**config.mk**
```make
export PLATFORM = asap7
export DESIGN_NAME = game_control
export DESIGN_NICKNAME = d
export VERILOG_FILES = /design/src/rtl/game_control.sv
export SDC_FILE = /design/constraint.sdc
export NUM_CORES = 1
export LEC_CHECK = 0
export BUFFER_PORTS_ARGS = -buffer_cell BUFx2_ASAP7_75t_R
export CAP_MARGIN = 20
export CORE_UTILIZATION = 60
export CORNER = WC
export DETAILED_ROUTE_END_ITERATION = 6
export PLACE_DENSITY = 0.89
export SKIP_LAST_GASP = 1
export SYNTH_ARGS = -nofsm -noshare
export SYNTH_HDL_FRONTEND = slang
export SYNTH_SLANG_ARGS = --single-unit
export TNS_END_PERCENT = 100
```
**constraint.sdc**
```tcl
# times in ps, capacitances in fF
create_clock -name clk -period 790 [get_ports clk]
set_clock_uncertainty 5 [all_clocks]
set_input_delay 118.5 -clock clk [delete_from_list [all_inputs] [get_ports clk]]
set_output_delay 118.5 -clock clk [all_outputs]
set_load 0.5 [all_outputs]
```
**src/rtl/game_control.sv**
```systemverilog
// Game-state controller: player lane, collisions against the nearest obstacle row,
// lives with post-hit grace, prescaled score, and obstacle-generator hold outside play.
module game_control #(
    parameter int unsigned SCORE_CYCLES = 100_000_000,
    parameter int unsigned GRACE_CYCLES = 50_000_000,
    parameter int unsigned LIVES        = 3,
    parameter int unsigned SCORE_MAX    = 9999
) (
    input  logic        clk,
    input  logic        rst,
    input  logic        btn_left,
    input  logic        btn_right,
    input  logic        btn_start,
    input  logic [2:0]  obstacle4,
    output logic [2:0]  player,
    output logic        obstacles_rst,
    output logic [1:0]  lives,
    output logic [13:0] score,
    output logic        hit_flash,
    output logic        game_over
);

    localparam int unsigned PW = $clog2(SCORE_CYCLES + 1);
    localparam int unsigned GW = $clog2(GRACE_CYCLES + 1);
    localparam logic [PW-1:0] PRE_LAST   = PW'(SCORE_CYCLES - 1);
    localparam logic [GW-1:0] GRACE_LAST = GW'(GRACE_CYCLES - 1);
    localparam logic [1:0]    LIVES_INIT = 2'(LIVES);
    localparam logic [13:0]   SCORE_TOP  = 14'(SCORE_MAX);

    typedef enum logic [1:0] {IDLE, RUN, GRACE, OVER} state_t;

    state_t        state;
    logic [PW-1:0] prescaler;
    logic [GW-1:0] grace;

    logic [2:0]  moved;
    logic        collide;
    logic        pre_wrap;
    logic [13:0] score_next;

    always_comb begin
        moved = player;
        if (btn_left && !btn_right && player != 3'b100)
            moved = player << 1;
        else if (btn_right && !btn_left && player != 3'b001)
            moved = player >> 1;
        collide    = |(player & obstacle4);
        pre_wrap   = (prescaler == PRE_LAST);
        score_next = (pre_wrap && score < SCORE_TOP) ? score + 14'd1 : score;
    end

    always_ff @(posedge clk or negedge rst) begin
        if (!rst) begin
            state         <= IDLE;
            player        <= 3'b010;
            obstacles_rst <= 1'b1;
            lives         <= LIVES_INIT;
            score         <= '0;
            hit_flash     <= 1'b0;
            game_over     <= 1'b0;
            prescaler     <= '0;
            grace         <= '0;
        end else begin
            case (state)
                IDLE: begin
                    if (btn_start) begin
                        state         <= RUN;
                        obstacles_rst <= 1'b0;
                    end
                end
                RUN: begin
                    player    <= moved;
                    prescaler <= pre_wrap ? '0 : prescaler + 1'b1;
                    score     <= score_next;
                    if (collide) begin
                        if (lives > 2'd1) begin
                            lives     <= lives - 2'd1;
                            state     <= GRACE;
                            hit_flash <= 1'b1;
                            grace     <= '0;
                        end else begin
                            lives         <= 2'd0;
                            state         <= OVER;
                            game_over     <= 1'b1;
                            obstacles_rst <= 1'b1;
                        end
                    end
                end
                GRACE: begin
                    player    <= moved;
                    prescaler <= pre_wrap ? '0 : prescaler + 1'b1;
                    score     <= score_next;
                    if (grace == GRACE_LAST) begin
                        state     <= RUN;
                        hit_flash <= 1'b0;
                        grace     <= '0;
                    end else begin
                        grace <= grace + 1'b1;
                    end
                end
                OVER: begin
                    // Acknowledge returns to IDLE with a fresh game already loaded.
                    if (btn_start) begin
                        state     <= IDLE;
                        game_over <= 1'b0;
                        player    <= 3'b010;
                        lives     <= LIVES_INIT;
                        score     <= '0;
                        prescaler <= '0;
                    end
                end
                default: state <= IDLE;
            endcase
        end
    end

endmodule

```
==> metrics.cfg, run 1 <==
[detailed_routing]
drt-wirelength-per-cell_um=1.82
first_pass_iters=3
via_count=4807
drc=0
routed_wl_um=1180
ant_nets=0
detail_route.iter0.violations=126
post_drt_via_cell_ratio=7.40

[critical_path]
worst_setup_path_end_kind=flop
ff2ff_path_depth=6
reg2reg_from=state[0]$_DFFE_PN0P_
r2r_slack_ps=163
crit_slowest_cell=DFFASRHQNx1
worst-endpoint-required_ps=859
arrival_ps=696
cp-start-kind=flop
path_cells=XOR2x2, OA211x2, OA31x2, NAND2x1, AO221x1, OA21x2
slowest_delay_ps=163
type_of_the_setup_path_with_the_least_slack=reg -> reg
r2r_end=score[4]$_DFFE_PN0P_
cp_max_fo=17

[cts]
cts_tree=done
clk_pin_slew_ps=54
cts_htree_levels=3
tritoncts_sinks=77
cts_hold_buffers=0
cts-buffers-inserted=9
cts_max_path_buffers=2
cts_post_setup_buffers_inserted=0
cts.repair.resized=0
clock_tree.root_cell=BUFx2
clock_latency_ps=101

[synthesis]
mean_instance_size_in_the_synthesized_netlist_um2=0.140
ys_seq_area_frac=0.439
async_flop_share=1.00
synthFlopType=DFFASRHQNx1
ys_ff_latch=77
yosysUniqueCellTypes=37
synth-warning-count=1
synth_cells=475
post_synth_instance_area_um2=66.4

[sta]
worst_rel_slew_slack=0.207
fin_setup_tns_ps=0
period_utilization=0.793
worst_pin_slew_ps=254
finalCriticalPeriod_ps=627
timing.final.max_slew_violations=0
hold-worst-slack_ps=32.5
final-setup-viol-count=0
timing.fmax_mhz=1600
timing.final.hold_violations=0
rsz0062_at_grt=no

[cells_and_area]
post_route_cells_drive_above_1_share=0.237
seqCellArea_um2=29.2
areaGrowthSynthToFinish_pct=11.0
fillers=517
multiInputGateArea_um2=32.8
insertedDiodeCount=0
commonest_cells_after_routing_fill_and_taps_aside=DFFASRHQNx1 (77), TIEHIx1 (77), INVx1 (57)
num-nets-final=577

[global_route]
wire_length_of_the_first_global_routing_pass_um=2010
overflow=0
maximum_number_of_pins_on_one_net_before_global_route_repair=42
first_global_vias=4396
gr-usage-all-layers=0.0974

[floorplan]
dieArea_um2=157
core_region_area_um2=107
initial_utilization=0.618
i_o_pin_count=30
placement_rows=38
die_height_um=12.5
chipWidth_um=12.5

[job]
cap_viol_max_count=0

[min_path]
holdCritPathClass=in -> async

[place]
globalplace.congestion=0.560
quantity_of_i_o_buffers_inserted_on_ports=29
dpl.hpwl_um=855

[power_and_ir_drop]
pwr_density_cell_nw_per_um2=1610
ir_worst_vdd_uv=965
power_leakage_nw=858

[outcome]
status=completed

==> report_power, final <==
part           switching [W]  leakage [nW]  internal [W]
sequential      0.0000000389           185     0.0000621
combinational     0.00000468           652    0.00000113
clock              0.0000305          21.1     0.0000196
total              0.0000352           858     0.0000828
==> cell usage after synthesis, types with 5 or more instances <==
cell,n,area [µm²]
DFFASRHQNx1,77,29.2
INVx1,57,2.49
OR3x1,37,3.24
AO21x1,32,2.80
AND3x1,26,2.27
OAI21x1,26,3.03
OR4x1,26,2.65
OA21x2,23,2.35
AND2x2,20,1.75
BUFx2,20,1.46
NAND2x1,18,1.57
NOR2x1,18,1.57
OR2x2,16,1.40
XOR2x2,11,1.76
AOI21x1,9,1.05
OR5x1,9,1.05
AND4x1,6,0.612
XNOR2x2,5,0.802
==> per-stage QoR <==
step	instance area [µm²]	std cells	worst slack [ps]	utilization	power [W]
5_1_grt	73.7	650	148	0.686	0.000123
6_report	73.7	650	163	0.686	0.000119
3_3_place_gp	72.3	634	191	0.673	0.0000707
4_1_cts	73.7	650	164	0.686	0.000119
2_1_floorplan	69.8	551	221	-	0.0000684
3_5_place_dp	72.3	634	176	0.673	0.0000708
==> per-layer routing <==
metal  vias to the layer above  GRT usage  wire length, µm
M1                        1771          -                -
M6                           0          0                0
M4                          30     0.0219              118
M5                           0     0.0250               30
M3                         350      0.204              617
M7                           -          0                0
M2                        2656      0.226              416
==> critical path: cells and delay by family, from the launching register on <==
family	cells	cell delay [ps]
AO/OA/AOI/OAI	4	234
XOR/XNOR	1	98
AND/OR/NAND/NOR	1	102
flip-flops	1	163
==> flip-flops by register name (all words and copies together) (netlist names) <==
signal	count
game_over	1
grace	26
hit_flash	1
lives	2
obstacles_rst	1
player	3
prescaler	27
score	14
state	2
==> how the worst max path moves through the flow <==
stage | from | end | slack, ps | depth (start not counted)
3_5_place_dp | state[0]$_DFFE_PN0P_ | score[4]$_DFFE_PN0P_ | 176 | 6
3_3_place_gp | state[0]$_DFFE_PN0P_ | score[4]$_DFFE_PN0P_ | 191 | 6
4_1_cts | state[0]$_DFFE_PN0P_ | score[4]$_DFFE_PN0P_ | 164 | 6
6_report | state[0]$_DFFE_PN0P_ | score[4]$_DFFE_PN0P_ | 163 | 6
2_1_floorplan | prescaler[0]$_DFFE_PN0P_ | prescaler[26]$_DFFE_PN0P_ | 221 | 8
5_1_grt | state[0]$_DFFE_PN0P_ | score[4]$_DFFE_PN0P_ | 148 | 6
==> kinds of logic after synthesis <==
group / after synthesis / synth area share
compound gates: 110 / 0.183
buf+inv: 80 / 0.0656
simple gates: 190 / 0.270
xor+xnor: 17 / 0.0413
other cells: 1 / 0.000658
flops: 77 / 0.439
==> cell type report <==
class | count | share of cell area
well taps | 76 | 0.0301
multi-input cells | 317 | 0.446
clock buffers | 13 | 0.0160
inverters | 57 | 0.0338
flip-flops and latches | 77 | 0.396
repair buffers | 30 | 0.0299
clock inverters | 3 | 0.00297
tie cells | 77 | 0.0457
No activity file was read; power rests on OpenSTA's default activity.
==> inputs of run 2 (changes only) <==
==> constraint.sdc (replaced) <==
# times in ps, capacitances in fF
create_clock -name clk -period 620 [get_ports clk]
set_clock_uncertainty 5 [all_clocks]
set_input_delay 93 -clock clk [delete_from_list [all_inputs] [get_ports clk]]
set_output_delay 93 -clock clk [all_outputs]
set_load 0.5 [all_outputs]
==> run 2 against run 1 <==
Net effect: worst hold slack lost 13 ps; sequential share of layout area shrank 0.43 points; first-iteration DRC count shrank 4.0%; via count grew 1.0%; worst setup slack lost 100 ps; register-to-register slack lost 100 ps; count of clock-buffer cells in the layout is the same; total power grew 28%; sequential cell count is the same; clock power grew 29%; utilization grew 0.76 points; critical endpoint is now prescaler[24]$_DFFE_PN0P_.
==> metrics.cfg, run 2 (synthesized netlist as in run 1, its figures left out) <==
[outcome]
status=completed

[detailed_routing]
drc=0  ; unchanged
detail_route.iter0.violations=121  ; -4.0%
post_drt_via_cell_ratio=7.35  ; -0.64%
first_pass_iters=2  ; -1
ant_nets=0  ; unchanged
highest-signal-layer=M5
drt-wirelength-per-cell_um=1.79  ; -1.8%
wl_m3_um=606  ; -1.8%
via_count=4857  ; +1.0%
routed_wl_um=1180  ; -0.17%
m2Wirelength_um=407  ; -2.2%
dr_wl_m4_um=138  ; +17%

[sta]
timing.final.hold_violations=0  ; unchanged
worst_pin_slew_ps=250  ; -3.65 ps
timing.fmax_mhz=1780  ; +12%
timing.final.max_slew_violations=0  ; unchanged
finalCriticalPeriod_ps=561  ; -65.5 ps
worst_rel_slew_slack=0.218  ; +0.0114
period_utilization=0.905  ; +0.112
fin_setup_tns_ps=0  ; unchanged
rsz0062_at_grt=no
final-setup-viol-count=0  ; unchanged

[place]
dpl.hpwl_um=858  ; +0.37%
globalplace.congestion=0.564  ; +0.70%
dp_cells=645  ; +1.7%
quantity_of_i_o_buffers_inserted_on_ports=29  ; unchanged

[cts]
cts_post_setup_buffers_inserted=0  ; unchanged
clock_tree.root_cell=BUFx2
clock_latency_ps=103  ; +2 ps
cts_max_path_buffers=2  ; unchanged
cts_tree=done
cts_htree_levels=3  ; unchanged
cts-buffers-inserted=9  ; unchanged
cts.repair.resized=0  ; unchanged
cts_hold_buffers=0  ; unchanged
clk_pin_slew_ps=54  ; about the same
tritoncts_sinks=77  ; unchanged

[floorplan]
dieArea_um2=157  ; unchanged
placement_rows=38  ; unchanged
initial_utilization=0.618  ; unchanged
i_o_pin_count=30  ; unchanged
die_height_um=12.5  ; unchanged
core_region_area_um2=107  ; unchanged
chipWidth_um=12.5  ; unchanged

[global_route]
first_global_vias=4338  ; -1.3%
maximum_number_of_pins_on_one_net_before_global_route_repair=50  ; +19%
wire_length_of_the_first_global_routing_pass_um=1960  ; -2.8%
overflow=0  ; unchanged
gr-usage-all-layers=0.0969  ; -0.000410

[critical_path]
worst-endpoint-required_ps=687  ; -172 ps
timing.critical_path.buf_inv=1  ; +1
cp-start-kind=flop
crit_slowest_cell=DFFASRHQNx1
slowest_delay_ps=122  ; -40 ps
timing.critical_path.depth=7  ; +1
path_cells=OR5x2, OR4x1, BUFx2, OR4x2, OR2x2, OR3x1, OAI21x1
type_of_the_setup_path_with_the_least_slack=reg -> reg
arrival_ps=628  ; -68 ps
ff2ff_path_depth=7  ; +1
worst_path_dominant_cell_family=simple AND/OR/NAND/NOR gates
worst_setup_path_end_kind=flop
cp_max_fo=7  ; -10

[power_and_ir_drop]
power_leakage_nw=879  ; +2.4%
ir_worst_vdd_uv=1150  ; +19%
pwr_density_cell_nw_per_um2=2040  ; +26%

[cells_and_area]
num-nets-final=588  ; +1.9%
max_flop_register=prescaler
areaGrowthSynthToFinish_pct=12.2
biggestRegsByFlops=prescaler: 27 flops, grace: 26 flops, score: 14 flops
commonest_cells_after_routing_fill_and_taps_aside=DFFASRHQNx1 (77), TIEHIx1 (77), INVx1 (57)
post_route_cells_drive_above_1_share=0.251  ; +0.0143
fillers=519  ; +0.39%
insertedDiodeCount=0  ; unchanged
largest_register_ffs=27  ; unchanged
layoutNonFillerInstCount=661  ; +1.7%

[job]
cap_viol_max_count=0  ; unchanged

[min_path]
holdCritPathClass=in -> async

[run 2: changes by cell type in the layout (fill, tap and decap cells not counted), sizes merged]
cell and change:
BUF +11
[run 2: per-stage QoR]
| stage | utilization | cell area [µm²] | total power (W) | setup slack (ps) | hold WS [ps] |
|---|---|---|---|---|---|
| CTS | 0.693 | 74.5 | 0.000152 | 58.4 | 23.3 |
| detailed placement | 0.680 | 73.1 | 0.0000900 | 67.7 | 79.3 |
| global placement | 0.680 | 73.1 | 0.0000900 | 74.4 | 77.4 |
| global route | 0.693 | 74.5 | 0.000157 | 40.1 | 16.6 |
| finish | 0.693 | 74.5 | 0.000152 | 58.7 | 19.6 |
| floorplan | - | 69.8 | 0.0000869 | 51.0 | 45.2 |
[run 2: worst paths after layout]
| kind | start | to | slack, ps |
|---|---|---|---|
| worst max-delay path | prescaler[3]$_DFFE_PN0P_ | prescaler[24]$_DFFE_PN0P_ | 59 |
| worst min register to register | prescaler[26]$_DFFE_PN0P_ | prescaler[26]$_DFFE_PN0P_ | 79 |
| min in group clk | btn_start | obstacles_rst$_DFFE_PN1P_ | 35 |
| max in group asynchronous | rst | grace[16]$_DFFE_PN0P_ | 419 |
| worst min-delay path | rst | grace[15]$_DFFE_PN0P_ | 20 |
| worst max register to register | prescaler[3]$_DFFE_PN0P_ | prescaler[24]$_DFFE_PN0P_ | 59 |
[run 2: metal layers]
metal,track usage,vias up
M4,0.0302,27
M3,0.197,351
M2,0.228,2686
M6,0,0
M1,-,1793
M5,0.0221,0
M7,0,-
[run 2: power breakdown]
group / total [W] / switching (W) / internal [W]
sequential: 0.0000793 / 0.0000000501 / 0.0000791
clock: 0.0000645 / 0.0000394 / 0.0000250
combinational: 0.00000813 / 0.00000599 / 0.00000148
total: 0.000152 / 0.0000455 / 0.000106
[run 2: final cells by class]
type,count,area [µm²],share of cell area
multi-input cells,317,32.8,0.441
flip-flops and latches,77,29.2,0.392
tie cells,77,3.37,0.0452
repair buffers,41,3.02,0.0405
inverters,57,2.49,0.0335
well taps,76,2.22,0.0297
clock buffers,13,1.18,0.0158
clock inverters,3,0.219,0.00293
